**src/rtl/pipe_pkg.sv**
```systemverilog
// Shared types and constants for the 3-stage pipeline control slice.
//   state_e    : sequencer states
//   MXRB_*     : write-back source select encodings
//   REG_IDX_W  : register-index width
package pipe_pkg;

  localparam int unsigned REG_IDX_W = 4;

  localparam logic [1:0] MXRB_ALU = 2'b00;
  localparam logic [1:0] MXRB_MEM = 2'b01;
  localparam logic [1:0] MXRB_PC  = 2'b10;

  typedef enum logic [2:0] {
    StInit,
    StIdle,
    StLoad,
    StRun,
    StStall,
    StFlush,
    StDrain
  } state_e;

endpackage

```
**src/rtl/hazard_detect.sv**
```systemverilog
// Load-use hazard detector (purely combinational).
//   id_ra_i/id_rb_i, id_use_ra_i/id_use_rb_i : sources read by the IF/ID instruction
//   ex_wc_i, ex_w_rb_i, ex_s_mxrb_i          : destination / write-back info of EX/MEM
//   hazard_o                                 : IF/ID needs a value EX/MEM is still loading
module hazard_detect #(
  parameter logic [1:0] MemSel = pipe_pkg::MXRB_MEM
) (
  input  logic [pipe_pkg::REG_IDX_W-1:0] id_ra_i,
  input  logic [pipe_pkg::REG_IDX_W-1:0] id_rb_i,
  input  logic                           id_use_ra_i,
  input  logic                           id_use_rb_i,
  input  logic [pipe_pkg::REG_IDX_W-1:0] ex_wc_i,
  input  logic                           ex_w_rb_i,
  input  logic [1:0]                     ex_s_mxrb_i,
  output logic                           hazard_o
);

  logic ra_match, rb_match;

  assign ra_match = id_use_ra_i && (id_ra_i == ex_wc_i);
  assign rb_match = id_use_rb_i && (id_rb_i == ex_wc_i);
  // Only a memory load is late; ALU/PC results are ready for the next stage.
  assign hazard_o = ex_w_rb_i && (ex_s_mxrb_i == MemSel) && (ra_match || rb_match);

endmodule

```
**src/rtl/pipeline_ctrl.sv**
```systemverilog
// Central sequencer for the IF/ID -> EX/MEM -> WB pipeline.
//   CLK, RESET (sync, active-high)
//   start, load_req, halt_req                   : run control
//   id_* / ex_* , branch_taken                  : hazard and branch inputs
//   pc_*, reg_ifid_exmem_*, reg_exmem_wb_*      : reset/enable pins of PC and stage registers
//   im_load_en, running                         : status
//   stall_cnt, flush_cnt                        : saturating performance counters
module pipeline_ctrl #(
  parameter int unsigned RST_CYCLES   = 2,
  parameter int unsigned FLUSH_CYCLES = 1,
  parameter int unsigned CNT_W        = 16,
  parameter logic [1:0]  MXRB_MEM     = pipe_pkg::MXRB_MEM
) (
  input  logic                           CLK,
  input  logic                           RESET,
  input  logic                           start,
  input  logic                           load_req,
  input  logic                           halt_req,
  input  logic [pipe_pkg::REG_IDX_W-1:0] id_RA,
  input  logic [pipe_pkg::REG_IDX_W-1:0] id_RB,
  input  logic                           id_use_RA,
  input  logic                           id_use_RB,
  input  logic [pipe_pkg::REG_IDX_W-1:0] ex_WC,
  input  logic                           ex_W_RB,
  input  logic [1:0]                     ex_S_MXRB,
  input  logic                           branch_taken,
  output logic                           pc_RESET,
  output logic                           pc_ENABLE,
  output logic                           reg_ifid_exmem_RESET,
  output logic                           reg_ifid_exmem_ENABLE,
  output logic                           reg_exmem_wb_RESET,
  output logic                           reg_exmem_wb_ENABLE,
  output logic                           im_load_en,
  output logic                           running,
  output logic [CNT_W-1:0]               stall_cnt,
  output logic [CNT_W-1:0]               flush_cnt
);

  import pipe_pkg::*;

  localparam int unsigned RstW = (RST_CYCLES > 1) ? $clog2(RST_CYCLES) : 1;
  localparam int unsigned FlW  = (FLUSH_CYCLES > 2) ? $clog2(FLUSH_CYCLES - 1) : 1;
  localparam logic [RstW-1:0] RstInit = RstW'(RST_CYCLES - 1);
  localparam logic [FlW-1:0]  FlInit  = FlW'((FLUSH_CYCLES > 1) ? FLUSH_CYCLES - 2 : 0);

  state_e           state_q, state_d;
  logic [RstW-1:0]  rst_ctr_q, rst_ctr_d;
  logic [FlW-1:0]   fl_ctr_q, fl_ctr_d;
  logic [1:0]       drn_ctr_q, drn_ctr_d;
  logic [CNT_W-1:0] stall_cnt_q, flush_cnt_q;
  logic             stall_inc, flush_inc;
  logic             hazard;

  hazard_detect #(
    .MemSel(MXRB_MEM)
  ) u_hazard_detect (
    .id_ra_i    (id_RA),
    .id_rb_i    (id_RB),
    .id_use_ra_i(id_use_RA),
    .id_use_rb_i(id_use_RB),
    .ex_wc_i    (ex_WC),
    .ex_w_rb_i  (ex_W_RB),
    .ex_s_mxrb_i(ex_S_MXRB),
    .hazard_o   (hazard)
  );

  always_comb begin
    state_d               = state_q;
    rst_ctr_d             = rst_ctr_q;
    fl_ctr_d              = fl_ctr_q;
    drn_ctr_d             = drn_ctr_q;
    stall_inc             = 1'b0;
    flush_inc             = 1'b0;
    pc_RESET              = 1'b0;
    pc_ENABLE             = 1'b0;
    reg_ifid_exmem_RESET  = 1'b0;
    reg_ifid_exmem_ENABLE = 1'b0;
    reg_exmem_wb_RESET    = 1'b0;
    reg_exmem_wb_ENABLE   = 1'b0;
    im_load_en            = 1'b0;
    running               = 1'b0;

    unique case (state_q)
      StInit: begin
        pc_RESET           = 1'b1;
        reg_ifid_exmem_RESET = 1'b1;
        reg_exmem_wb_RESET = 1'b1;
        if (rst_ctr_q == '0) state_d = StIdle;
        else                 rst_ctr_d = rst_ctr_q - 1'b1;
      end
      StIdle: begin
        if (load_req)   state_d = StLoad;
        else if (start) state_d = StRun;
      end
      StLoad: begin
        im_load_en           = 1'b1;
        pc_RESET             = 1'b1;
        reg_ifid_exmem_RESET = 1'b1;
        reg_exmem_wb_RESET   = 1'b1;
        // Re-run the reset sequence so the next program starts from a clean PC.
        if (!load_req) begin
          state_d   = StInit;
          rst_ctr_d = RstInit;
        end
      end
      StRun: begin
        running               = 1'b1;
        pc_ENABLE             = 1'b1;
        reg_ifid_exmem_ENABLE = 1'b1;
        reg_exmem_wb_ENABLE   = 1'b1;
        if (branch_taken) begin
          // Squash the wrong-path instruction while the target loads into the PC.
          reg_ifid_exmem_RESET = 1'b1;
          flush_inc            = 1'b1;
          if (FLUSH_CYCLES > 1) begin
            state_d  = StFlush;
            fl_ctr_d = FlInit;
          end
        end else if (hazard) begin
          pc_ENABLE            = 1'b0;
          reg_ifid_exmem_RESET = 1'b1;
          stall_inc            = 1'b1;
          state_d              = StStall;
        end else if (halt_req) begin
          state_d   = StDrain;
          drn_ctr_d = 2'd2;
        end
      end
      StStall: begin
        // Producer has moved on to WB, so the held consumer can proceed.
        running               = 1'b1;
        pc_ENABLE             = 1'b1;
        reg_ifid_exmem_ENABLE = 1'b1;
        reg_exmem_wb_ENABLE   = 1'b1;
        state_d               = StRun;
      end
      StFlush: begin
        running               = 1'b1;
        pc_ENABLE             = 1'b1;
        reg_ifid_exmem_ENABLE = 1'b1;
        reg_ifid_exmem_RESET  = 1'b1;
        reg_exmem_wb_ENABLE   = 1'b1;
        flush_inc             = 1'b1;
        if (fl_ctr_q == '0) state_d = StRun;
        else                fl_ctr_d = fl_ctr_q - 1'b1;
      end
      StDrain: begin
        reg_ifid_exmem_ENABLE = 1'b1;
        reg_ifid_exmem_RESET  = 1'b1;
        reg_exmem_wb_ENABLE   = 1'b1;
        if (drn_ctr_q == 2'd1) begin
          state_d   = StInit;
          rst_ctr_d = RstInit;
        end else begin
          drn_ctr_d = drn_ctr_q - 1'b1;
        end
      end
      default: begin
        state_d   = StInit;
        rst_ctr_d = RstInit;
      end
    endcase

    // RESET takes effect on the pins in the same cycle, whatever the state.
    if (RESET) begin
      pc_RESET              = 1'b1;
      pc_ENABLE             = 1'b0;
      reg_ifid_exmem_RESET  = 1'b1;
      reg_ifid_exmem_ENABLE = 1'b0;
      reg_exmem_wb_RESET    = 1'b1;
      reg_exmem_wb_ENABLE   = 1'b0;
      im_load_en            = 1'b0;
      running               = 1'b0;
    end
  end

  always_ff @(posedge CLK) begin
    if (RESET) begin
      state_q     <= StInit;
      rst_ctr_q   <= RstInit;
      fl_ctr_q    <= '0;
      drn_ctr_q   <= '0;
      stall_cnt_q <= '0;
      flush_cnt_q <= '0;
    end else begin
      state_q   <= state_d;
      rst_ctr_q <= rst_ctr_d;
      fl_ctr_q  <= fl_ctr_d;
      drn_ctr_q <= drn_ctr_d;
      if (stall_inc && (stall_cnt_q != '1)) stall_cnt_q <= stall_cnt_q + 1'b1;
      if (flush_inc && (flush_cnt_q != '1)) flush_cnt_q <= flush_cnt_q + 1'b1;
    end
  end

  assign stall_cnt = stall_cnt_q;
  assign flush_cnt = flush_cnt_q;

endmodule

```
**config.mk**
```make
export PLATFORM = asap7
export DESIGN_NAME = pipeline_ctrl
export DESIGN_NICKNAME = d
export VERILOG_FILES = /design/src/rtl/pipe_pkg.sv /design/src/rtl/hazard_detect.sv /design/src/rtl/pipeline_ctrl.sv
export SDC_FILE = /design/constraint.sdc
export NUM_CORES = 1
export LEC_CHECK = 0
export BUFFER_PORTS_ARGS = -buffer_cell BUFx2_ASAP7_75t_R
export CORE_UTILIZATION = 40
export CORNER = TC
export DETAILED_ROUTE_END_ITERATION = 12
export HOLD_SLACK_MARGIN = 3.0
export PLACE_DENSITY_LB_ADDON = 0.05
export SYNTH_ARGS = -nofsm -noshare
export SYNTH_HDL_FRONTEND = slang
export SYNTH_SLANG_ARGS = --single-unit
```
**constraint.sdc**
```tcl
# times in ps, capacitances in fF
create_clock -name CLK -period 330 [get_ports CLK]
set_input_delay 49.5 -clock CLK [delete_from_list [all_inputs] [get_ports CLK]]
set_output_delay 49.5 -clock CLK [all_outputs]
set_load 0.5 [all_outputs]
```
After elaboration in Yosys (flattened, before gate mapping)

Index checks and enable logic that the tools add are counted.

Add/sub/neg operators: 5
Muxes and demuxes: 40
Bitwise gates (word level): 1
Reduce and logical (&&, ||, !) cells: 18
Equal/unequal tests: 22

Operators with widths:

| kind                  | count |
|---|---|
| $add 16x1->16 const B | 2 |
| $ne 16x16->1 const B  | 2 |
| $mux 3                | 9 |
| $mux 1                | 21 |
| $pmux 3 s7            | 1 |
| $ne 2x2->1 const B    | 8 |
| $reduce_or 4->1       | 3 |
| $eq 3x3->1 const B    | 3 |
| $eq 4x4->1            | 2 |
| $mux 2                | 4 |
| $reduce_and 7->1      | 1 |
| $eq 3x2->1 const B    | 2 |
| $logic_and 1x1->1     | 6 |
| $ne 3x3->1 const B    | 2 |
| $pmux 1 s2            | 3 |
| $reduce_and 5->1      | 1 |
| $eq 2x1->1 const B    | 2 |
| $pmux 1 s4            | 1 |
| $pmux 2 s2            | 1 |
| $reduce_or 2->1       | 2 |
| $eq 3x1->1 const B    | 1 |
| $logic_not 3->1       | 1 |
| $reduce_and 3->1      | 1 |
| $reduce_or 3->1       | 1 |
| other kinds (5)       | 6 |

Input bits: 23
Word-level logic and storage cells: 92
Flip-flop bits (word level): 39
Output and inout port bits: 40

Longest topological paths before layout

Gate-level depths: netlist of run 1.

Depth in word-level cells: 8
Depth in mapped cells: 8
Mapped depth without buffers: 6

Cells and area by module

Synthesis of run 1 repeated with hierarchy kept, for this count alone.

Cell total of the unflattened synthesis: 283
Area, all modules: 34.657 um2

By module, submodules not included:

| module        | sequential area each (um2) | area each (um2) | cells an instance | instances |
|---|---|---|---|---|
| pipeline_ctrl | 11.081                     | 32.718          | 269               | 1 |
| hazard_detect | 0.000                      | 1.939           | 14                | 1 |

Least setup slack after synthesis of run 1

Ideal clock, no wire load.

Path kind: flip-flop to flip-flop
Start point: reg flush_cnt_q[1] (netlist: flush_cnt[1])
End point: reg flush_cnt_q[11] (netlist: flush_cnt[11])
Setup slack: 10.6 ps
Cell stages (with the launch flop): 7
Data required time: 309.7 ps
Arrival: 299.1 ps
Clock period less this slack: 319.4 ps
Path buffers: 0
Setup time: 20.3 ps
Path through: DFFHQNx1 > OR3x1 > OR4x1 > OR3x1 > OR5x1 > OAI21x1 > AND3x1

Word-level cells in the longest chain between the ends: 2
Elaborated cells between the ends (all ways): 3
Classes of those cells: add/sub: 1; eq/ne: 1; reduce/logical: 1

Ends and longest elaborated chain:

| element                                               | RTL line             | source |
|---|---|---|
| start: declaration                                    | pipeline_ctrl.sv:50  | `logic [CNT_W-1:0] stall_cnt_q, flush_cnt_q;` |
| start signal: assignment                              | pipeline_ctrl.sv:191 | `if (flush_inc && (flush_cnt_q != '1)) flush_cnt_q <= flush_cnt_q + 1'b1;` |
| branches (longest 2 deep; another with $add 16x1->16) | n/a                  |  |

Several ways; the timed one is not identified.
A chain may end at the register's enable or synchronous reset.

Worst setup path in the final report of run 1

Start point: reg stall_cnt_q[8] (netlist: stall_cnt[8])
End point: reg stall_cnt_q[12] (netlist: stall_cnt[12])

Word-level cells in the longest chain between the ends: 2
Elaborated cells between the ends (all ways): 3
Classes of those cells: add/sub: 1; eq/ne: 1; reduce/logical: 1

Ends and longest elaborated chain:

| element                                               | RTL line             | source |
|---|---|---|
| start: declaration                                    | pipeline_ctrl.sv:50  |  |
| start signal: assignment                              | pipeline_ctrl.sv:190 | `if (stall_inc && (stall_cnt_q != '1)) stall_cnt_q <= stall_cnt_q + 1'b1;` |
| branches (longest 2 deep; another with $add 16x1->16) | n/a                  |  |

Several ways; the timed one is not identified.

==> qor.yml, run 1 <==
seq_area_frac_synth_pct: 33.6
crit_arrival_ps: 358
viasPerCell: 6.19
synth_common_cells: "INVx1, DFFHQNx1, AO21x1"
die_area_um2: 123
routabilityCongestion: 0.543
critPathCaptureType: "register"
cts.reportedPaths.clkPinSlew_ps: 41
critical_path.startpoint: "stall_cnt[8]"
cts_made_buffers: 5
yosysWarningCount: 1
grt_pass1_vias: 2470
cp_slowest_cell: "DFFHQNx1"
tritoncts: "done"
powerDensity_nw_per_um2: 8940
status: "finished, final reports clean"
r2r.worst_path.cells: 7
wl_um: 656
r2r_start: "stall_cnt[8]"
tightest_slew_ps: 74.8
die_height_um: 11.1
avgSynthCellArea_um2: 0.122
place_ws_ps: 15.2
worstPathMaxFanout: 9
stdcell_count: 414
setup_ws_ps: 16.6
first_iter_violations: 49
ant_nets: 0
syn_to_final_growth_pct: 23.8
drive_above_1_share_pct: 41.7
initial_core_util_pct: 41.1
setup_violations: 0
vias: 2563
grt_usage_pct: 6.85
cap_violations: 0
timing.final.crit_period_ps: 313
grt_first_pass_wirelength_um: 1100
core_area_um2: 80.4
maxSlewViolCount: 0
min_path_type: "in2reg"
fillers: 489
die_w_um: 11.1
post-synth-top-area-cell: "DFFHQNx1"
slew_headroom_pct: 76.6
wl_per_cell_um: 1.58
dp_hpwl_um: 520
power.total_uw: 365
cp.required_ps: 375
io_buffers: 62
utilization_pct: 50.8
ys_top_cells_by_area: "DFFHQNx1, XNOR2x2, INVx1"
rsz0062_at_grt: "no"
hold_viol_final: 0
synth_nets: 294
num_io_pins: 63
max_stage_delay_ps: 60
root_buffer: "BUFx2"
fin_skew_ps: 5.53
synth-seq-cells: 38
firstDrtPassIters: 2
grt_max_degree: 32
endpoint: "stall_cnt[12]"
syn-cell-area_um2: 33.0
overflow: 0
peakVddDrop_uv: 2440
drc: 0
clock_sinks: 38
dp_cells: 404
cts_buffer_depth: 2
htree_levels: 2
diodes: 0
setup_tns_ps: 0
synthArstFlopShare_pct: 0
path_cells: "OR3x1 > OR4x1 > OR5x1 > BUFx3 > AND2x4 > NAND2x1 > AND3x2"
r2r_slack_ps: 17
synthCells: 271
fmax_mhz: 3190
yosysUniqueCellTypes: 33
crit_type: "reg2reg"
yosysMostFrequentCell: "INVx1"
synth_top_area_share_pct: 33.6
fin_nets: 370
ys.flop_type: "DFFHQNx1"
rr_endpoint: "stall_cnt[12]"
fin_crit_sh_pct: 95.0
critPathLaunchType: "register"
rows: 33
clkLatencyLatePin_ps: 56
power.leakage_uw: 0.0399
-- where the power goes --
part           switching [uW]  total [uW]  leakage [uW]  internal, uW
clock network            50.2        70.2      0.000622          20.0
logic                    69.1         137        0.0310          68.2
registers                6.48         158       0.00834           151
-- stage by stage --
step	hold slack [ps]	cell area [um^2]
final	22.1	40.9
after global routing	19.7	40.9
after CTS	18.9	40.7
after detailed placement	57.7	40.0
after global placement	57.4	40.0
after floorplan	54.1	33.0
-- cell usage in the layout, fill, tap and decap left out, types with 4 or more instances in the layout --
cell       n
AND2x2     8
AND3x1    16
AND3x2    12
AND4x1     8
AO21x1    19
AOI21x1    5
BUFx2     67
BUFx3     19
DFFHQNx1  38
INVx1     42
NAND2x1   17
NOR2x1    11
OA211x2    4
OA21x2     7
OAI21x1    7
OR3x1     12
OR4x1      8
OR5x1      4
XNOR2x2   12
-- area by class of cell --
cell class                 instances  area (um^2)  area share [%]
multi-input combinational        176         18.9            46.2
inverter                          43         1.90            4.64
timing repair buffer              83         6.47            15.8
clock buffer                       5        0.365           0.892
tap                               66         1.92            4.71
clock inverter                     3        0.248           0.607
sequential                        38         11.1            27.1
-- state kept, by name, summed over array words and instances, names as in the netlist --
register	flops
drn_ctr_q	2
state_q	3
flush_cnt	16
rst_ctr_q	1
stall_cnt	16
-- worst max-delay path, delay by kind of cell (launching register included) --
family	cells	cell delay, ps
and+or+nand+nor	6	213
buffers and inverters	1	29
DFF	1	60
-- logic make-up after synthesis --
logic type             synth area share, %
buffers and inverters                 9.32
XOR/XNOR                              6.89
AO/OA/AOI/OAI                         17.7
flip-flops                            33.6
AND/OR/NAND/NOR                       32.5
-- routing by layer --
layer / wire length [um] / track usage (%) / share of wire (%) / vias up
M7: 0 / 0 / 0 / -
M4: 47 / 2.46 / 7.2 / 44
M5: 32 / 2.63 / 4.9 / 0
M1: - / - / - / 1072
M6: 0 / 0 / 0 / 0
M2: 278 / 15.7 / 42 / 1326
M3: 297 / 12.8 / 45 / 121
-- how the worst min path moves through the flow --
stage	startpoint	end	slack, ps	cells past startpoint
global placement	flush_cnt[15]	flush_cnt[15]	57	1
global route	RESET	flush_cnt[15]	20	2
floorplan	stall_cnt[7]	stall_cnt[7]	54	1
finish	RESET	flush_cnt[15]	22	2
CTS	RESET	flush_cnt[15]	19	2
detailed placement	flush_cnt[15]	flush_cnt[15]	58	1
-- timing repair --
| action | 4_1_cts | 5_1_grt |
|---|---|---|
| pin swaps | 0 | 0 |
| hold buffers | 0 | 0 |
| setup buffers | 1 | 1 |
| endpoints found under the setup margin | 3 | 4 |
| endpoints found under the hold margin | 0 | 0 |
| gates resized for setup | 0 | 3 |
| gates cloned | 0 | 0 |
Power figures use the tool's default switching activity.
==> inputs of run 2 (changes only) <==
--- a/config.mk
+++ b/config.mk
@@ -6,6 +6,7 @@
 export NUM_CORES = 1
 export LEC_CHECK = 0
 export BUFFER_PORTS_ARGS = -buffer_cell BUFx2_ASAP7_75t_R
+export CORE_ASPECT_RATIO = 0.9
 export CORE_UTILIZATION = 40
 export CORNER = TC
 export DETAILED_ROUTE_END_ITERATION = 12
==> run 2 against run 1 <==
  * Global-route usage decreased by 0.22 points
  * Flip-flop and latch count unchanged
  * Clock power fell by 4.8%
  * Critical path type unchanged
  * Worst setup slack got worse by 6.4 ps
==> qor.yml, run 2 (synthesized netlist as in run 1, its figures left out) <==
io_buffers: 62
htree_levels: 2
timing.final.crit_period_ps: 320
r2r.worst_path.cells: 7
tritoncts: "done"
grt_usage_pct: 6.63
slew_headroom_pct: 74.5
root_buffer: "BUFx2"
die_w_um: 11.6
cts_buffer_depth: 2
wl_um: 646
setup_violations: 0
critPathCaptureType: "register"
grt_pass1_vias: 2448
r2r_slack_ps: 10
grt_max_degree: 30
fmax_mhz: 3130
powerDensity_nw_per_um2: 8890
tightest_slew_ps: 81.7
cp.required_ps: 371
firstDrtPassIters: 3
diodes: 0
drive_above_1_share_pct: 41.3
fin_skew_ps: 4.97
maxSlewViolCount: 0
overflow: 0
utilization_pct: 51.2
wl_per_cell_um: 1.57
fin_nets: 372
clkLatencyLatePin_ps: 53
num_io_pins: 63
setup_tns_ps: 0
dp_hpwl_um: 520
status: "finished, final reports clean"
fin_crit_sh_pct: 96.9
critPathLaunchType: "register"
crit_type: "reg2reg"
min_path_cells: 3
vias: 2519
cts.reportedPaths.clkPinSlew_ps: 35
die_area_um2: 123
rows: 31
drc: 0
syn_to_final_growth_pct: 23.6
worstPathMaxFanout: 9
ant_nets: 0
final_common_cell: "BUFx2"
cts_made_buffers: 5
fin_area_um2: 40.8
viasPerCell: 6.13
rsz0062_at_grt: "no"
crit_arrival_ps: 360
routabilityCongestion: 0.515
place_area_um2: 40.0
layout_common_cells: "BUFx2, INVx1, DFFHQNx1"
core_area_um2: 79.5
peakVddDrop_uv: 2100
cap_violations: 0
power.leakage_uw: 0.0401
die_height_um: 10.6
first_iter_violations: 54
grt_first_pass_wirelength_um: 1070
clock_sinks: 38
min_path_type: "in2reg"
hold_viol_final: 0
initial_core_util_pct: 41.5
run 2: changes by cell type in the layout (fill, tap and decap cells not counted):
cell	change
INVx5	-1
OR3x1	+1
AO21x2	-1
BUFx3	+3
INVx3	-1
BUFx6f	-1
AO21x1	+1
OR3x2	-1
BUFx4f	+1
run 2: path summary, 6_finish.rpt:
| path | to | start |
|---|---|---|
| setup reg to reg | stall_cnt[3] | stall_cnt[7] |
| setup / recovery | stall_cnt[3] | stall_cnt[7] |
| hold / removal | drn_ctr_q[1] | halt_req |
| hold reg to reg | flush_cnt[15] | flush_cnt[15] |
run 2: layer usage:
metal	track usage, %	up-vias	wire length, um
M2	15.4	1279	283
M7	0	-	0
M5	2.10	0	24
M3	11.7	133	272
M4	3.34	32	66
M6	0	0	0
M1	-	1075	-
run 2: cell type report:
type | instances | area, um^2
clock buffers | 6 | 0.481
clock inverters | 1 | 0.0729
fillers | 481 | 38.8
inverters | 43 | 1.90
multi-input cells | 176 | 18.8
flip-flops and latches | 38 | 11.1
well taps | 62 | 1.81
repair buffers | 85 | 6.59
run 2: critical path, cell delays in order (launching register included):
cell and delay, ps:
DFFHQNx1 61, OR3x1 40, OR4x1 46, OR5x1 52, BUFx3 30, AND3x2 27
NAND3x1 21, AND3x1 27
run 2: through the flow:
step / total power [uW] / instances / hold slack (ps) / worst slack [ps]
after global routing: 376 / 411 / 24.5 / 1.45
after detailed placement: 297 / 402 / 59.4 / 11.5
after CTS: 359 / 409 / 24.6 / 5.66
after floorplan: 268 / 271 / 54.1 / 10.6
after global placement: 297 / 402 / 59.3 / 16.0
final: 363 / 411 / 25.8 / 10.2
run 2: timing repair:
action,CTS,global route
gates resized for setup,0,1
setup endpoints to repair,0,4
setup buffers,0,2
hold buffers,0,0
run 2: power by group:
group          internal (uW)  switching, uW
Clock                   22.3           44.5
Sequential               151           6.46
Combinational           67.5           70.3
==> inputs of run 3 (changes only) <==
--- a/config.mk
+++ b/config.mk
@@ -11,6 +11,7 @@
 export CORNER = TC
 export DETAILED_ROUTE_END_ITERATION = 12
 export HOLD_SLACK_MARGIN = 3.0
+export MAX_ROUTING_LAYER = M5
 export PLACE_DENSITY_LB_ADDON = 0.05
 export SYNTH_ARGS = -nofsm -noshare
 export SYNTH_HDL_FRONTEND = slang
==> run 3 against run 2 <==
  * Core utilization grew 0.62 points
  * Routed wire length unchanged
  * Worst setup slack got worse by 2.4 ps
  * First-iteration DRC count increased by 20%
  * Largest power group unchanged
  * Total power up 11%
  * Highest routed layer unchanged
==> qor.yml, run 3 (synthesized netlist as in run 1, its figures left out) <==
status: "finished, final reports clean"
cts_made_buffers: 5
overflow: 0
dp_hpwl_um: 520
clkLatencyLatePin_ps: 54
clock_sinks: 38
critPathTopFamily: "simple AND/OR/NAND/NOR gates"
fin_nets: 371
fin_skew_ps: 5.42
io_buffers: 62
firstDrtPassIters: 4
fmax_mhz: 3100
vias: 2573
wl_per_cell_um: 1.57
fin_crit_sh_pct: 97.6
slew_headroom_pct: 75.8
cp_slowest_cell: "DFFHQNx1"
diodes: 0
routabilityCongestion: 0.557
fillers: 475
viasPerCell: 6.26
powerDensity_nw_per_um2: 9790
maxSlewViolCount: 0
critPathLaunchType: "register"
final_common_cell: "BUFx2"
layout_common_cells: "BUFx2, INVx1, DFFHQNx1"
utilization_pct: 51.9
min_path_type: "in2reg"
peakVddDrop_uv: 2750
die_height_um: 10.6
critPathCaptureType: "register"
power.leakage_uw: 0.0409
first_iter_violations: 65
root_buffer: "BUFx2"
htree_levels: 2
grt_pass1_vias: 2510
drc: 0
drive_above_1_share_pct: 41.5
critPathBufInv: 1
die_w_um: 11.6
wl_um: 646
max_stage_delay_ps: 61
num_io_pins: 63
crit_arrival_ps: 363
grt_first_pass_wirelength_um: 1080
die_area_um2: 123
crit_type: "reg2reg"
worstPathMaxFanout: 9
grt_usage_pct: 8.60
hold_slack_ps: 24.8
tightest_slew_ps: 77.5
syn_to_final_growth_pct: 25.1
cp.required_ps: 371
core_area_um2: 79.5
regArea_um2: 11.1
path_cells: "OR3x1 > OR4x1 > OR5x1 > BUFx3 > AND3x2 > NAND3x1 > AND3x1"
cap_violations: 0
ant_nets: 0
grt_max_degree: 30
timing.final.crit_period_ps: 322
multi_input_comb_area_um2: 18.9
initial_core_util_pct: 41.5
setup_tns_ps: 0
hold_viol_final: 0
tritoncts: "done"
cts_buffer_depth: 2
setup_violations: 0
rsz0062_at_grt: "no"
r2r_slack_ps: 8
cts.reportedPaths.clkPinSlew_ps: 38
rows: 31
## run 3: changes by cell type in the layout (fill, tap and decap cells not counted)
cell,before,now
OR3x1,13,12
OR3x2,1,2
INVx3,1,0
BUFx3,22,21
BUFx10,0,1
BUFx24,0,1
## run 3: metrics by stage
step / total power [uW] / area [um^2] / setup slack, ps / instances
2_1_floorplan: 268 / 33.0 / 10.6 / 271
3_3_place_gp: 296 / 40.0 / 15.9 / 402
3_5_place_dp: 296 / 40.0 / 11.2 / 402
4_1_cts: 403 / 41.1 / 3.59 / 410
5_1_grt: 417 / 41.3 / 0.190 / 411
6_report: 404 / 41.3 / 7.83 / 411
## run 3: worst paths after layout
kind / start / depth (start not counted) / to
worst min-delay path: halt_req / 3 / drn_ctr_q[1]
worst max-delay path: stall_cnt[8] / 7 / stall_cnt[3]
worst max register to register: stall_cnt[8] / 7 / stall_cnt[3]
worst min register to register: flush_cnt[15] / 1 / flush_cnt[15]
## run 3: layout make-up
cell class | instances | area share [%]
Clock buffer | 8 | 2.72
Tap cell | 62 | 4.38
Timing Repair Buffer | 84 | 15.8
Inverter | 43 | 4.59
Multi-Input combinational cell | 176 | 45.7
Sequential cell | 38 | 26.9
## run 3: power by group
| group | internal (uW) | switching, uW |
|---|---|---|
| logic | 65.6 | 68.8 |
| clock network | 63.5 | 47.6 |
| registers | 151 | 7.23 |
| total | 280 | 124 |
## run 3: repair_timing
| item | 4_1_cts | 5_1_grt |
|---|---|---|
| setup endpoints to repair | 0 | 4 |
| setup buffers | 0 | 1 |
| hold endpoints to repair | 0 | 0 |
| hold buffers | 0 | 0 |
| resized for setup | 0 | 2 |
## run 3: worst min-delay path: cells and delay by family
kind                   cells  cell delay, ps
AOI/OAI and AO/OA          2              28
buffers and inverters      1              18
## run 3: per-layer routing
layer  GRT usage (%)  up-vias  part of all wire, %  wire length (um)
M2              16.0     1336                   47               302
M5              1.96        0                  3.6                23
M1                 -     1074                    -                 -
M3              11.8      130                   42               272
M7                 -        -                    0                 0
M4              2.50       33                  7.3                47
M6                 -        0                    0                 0
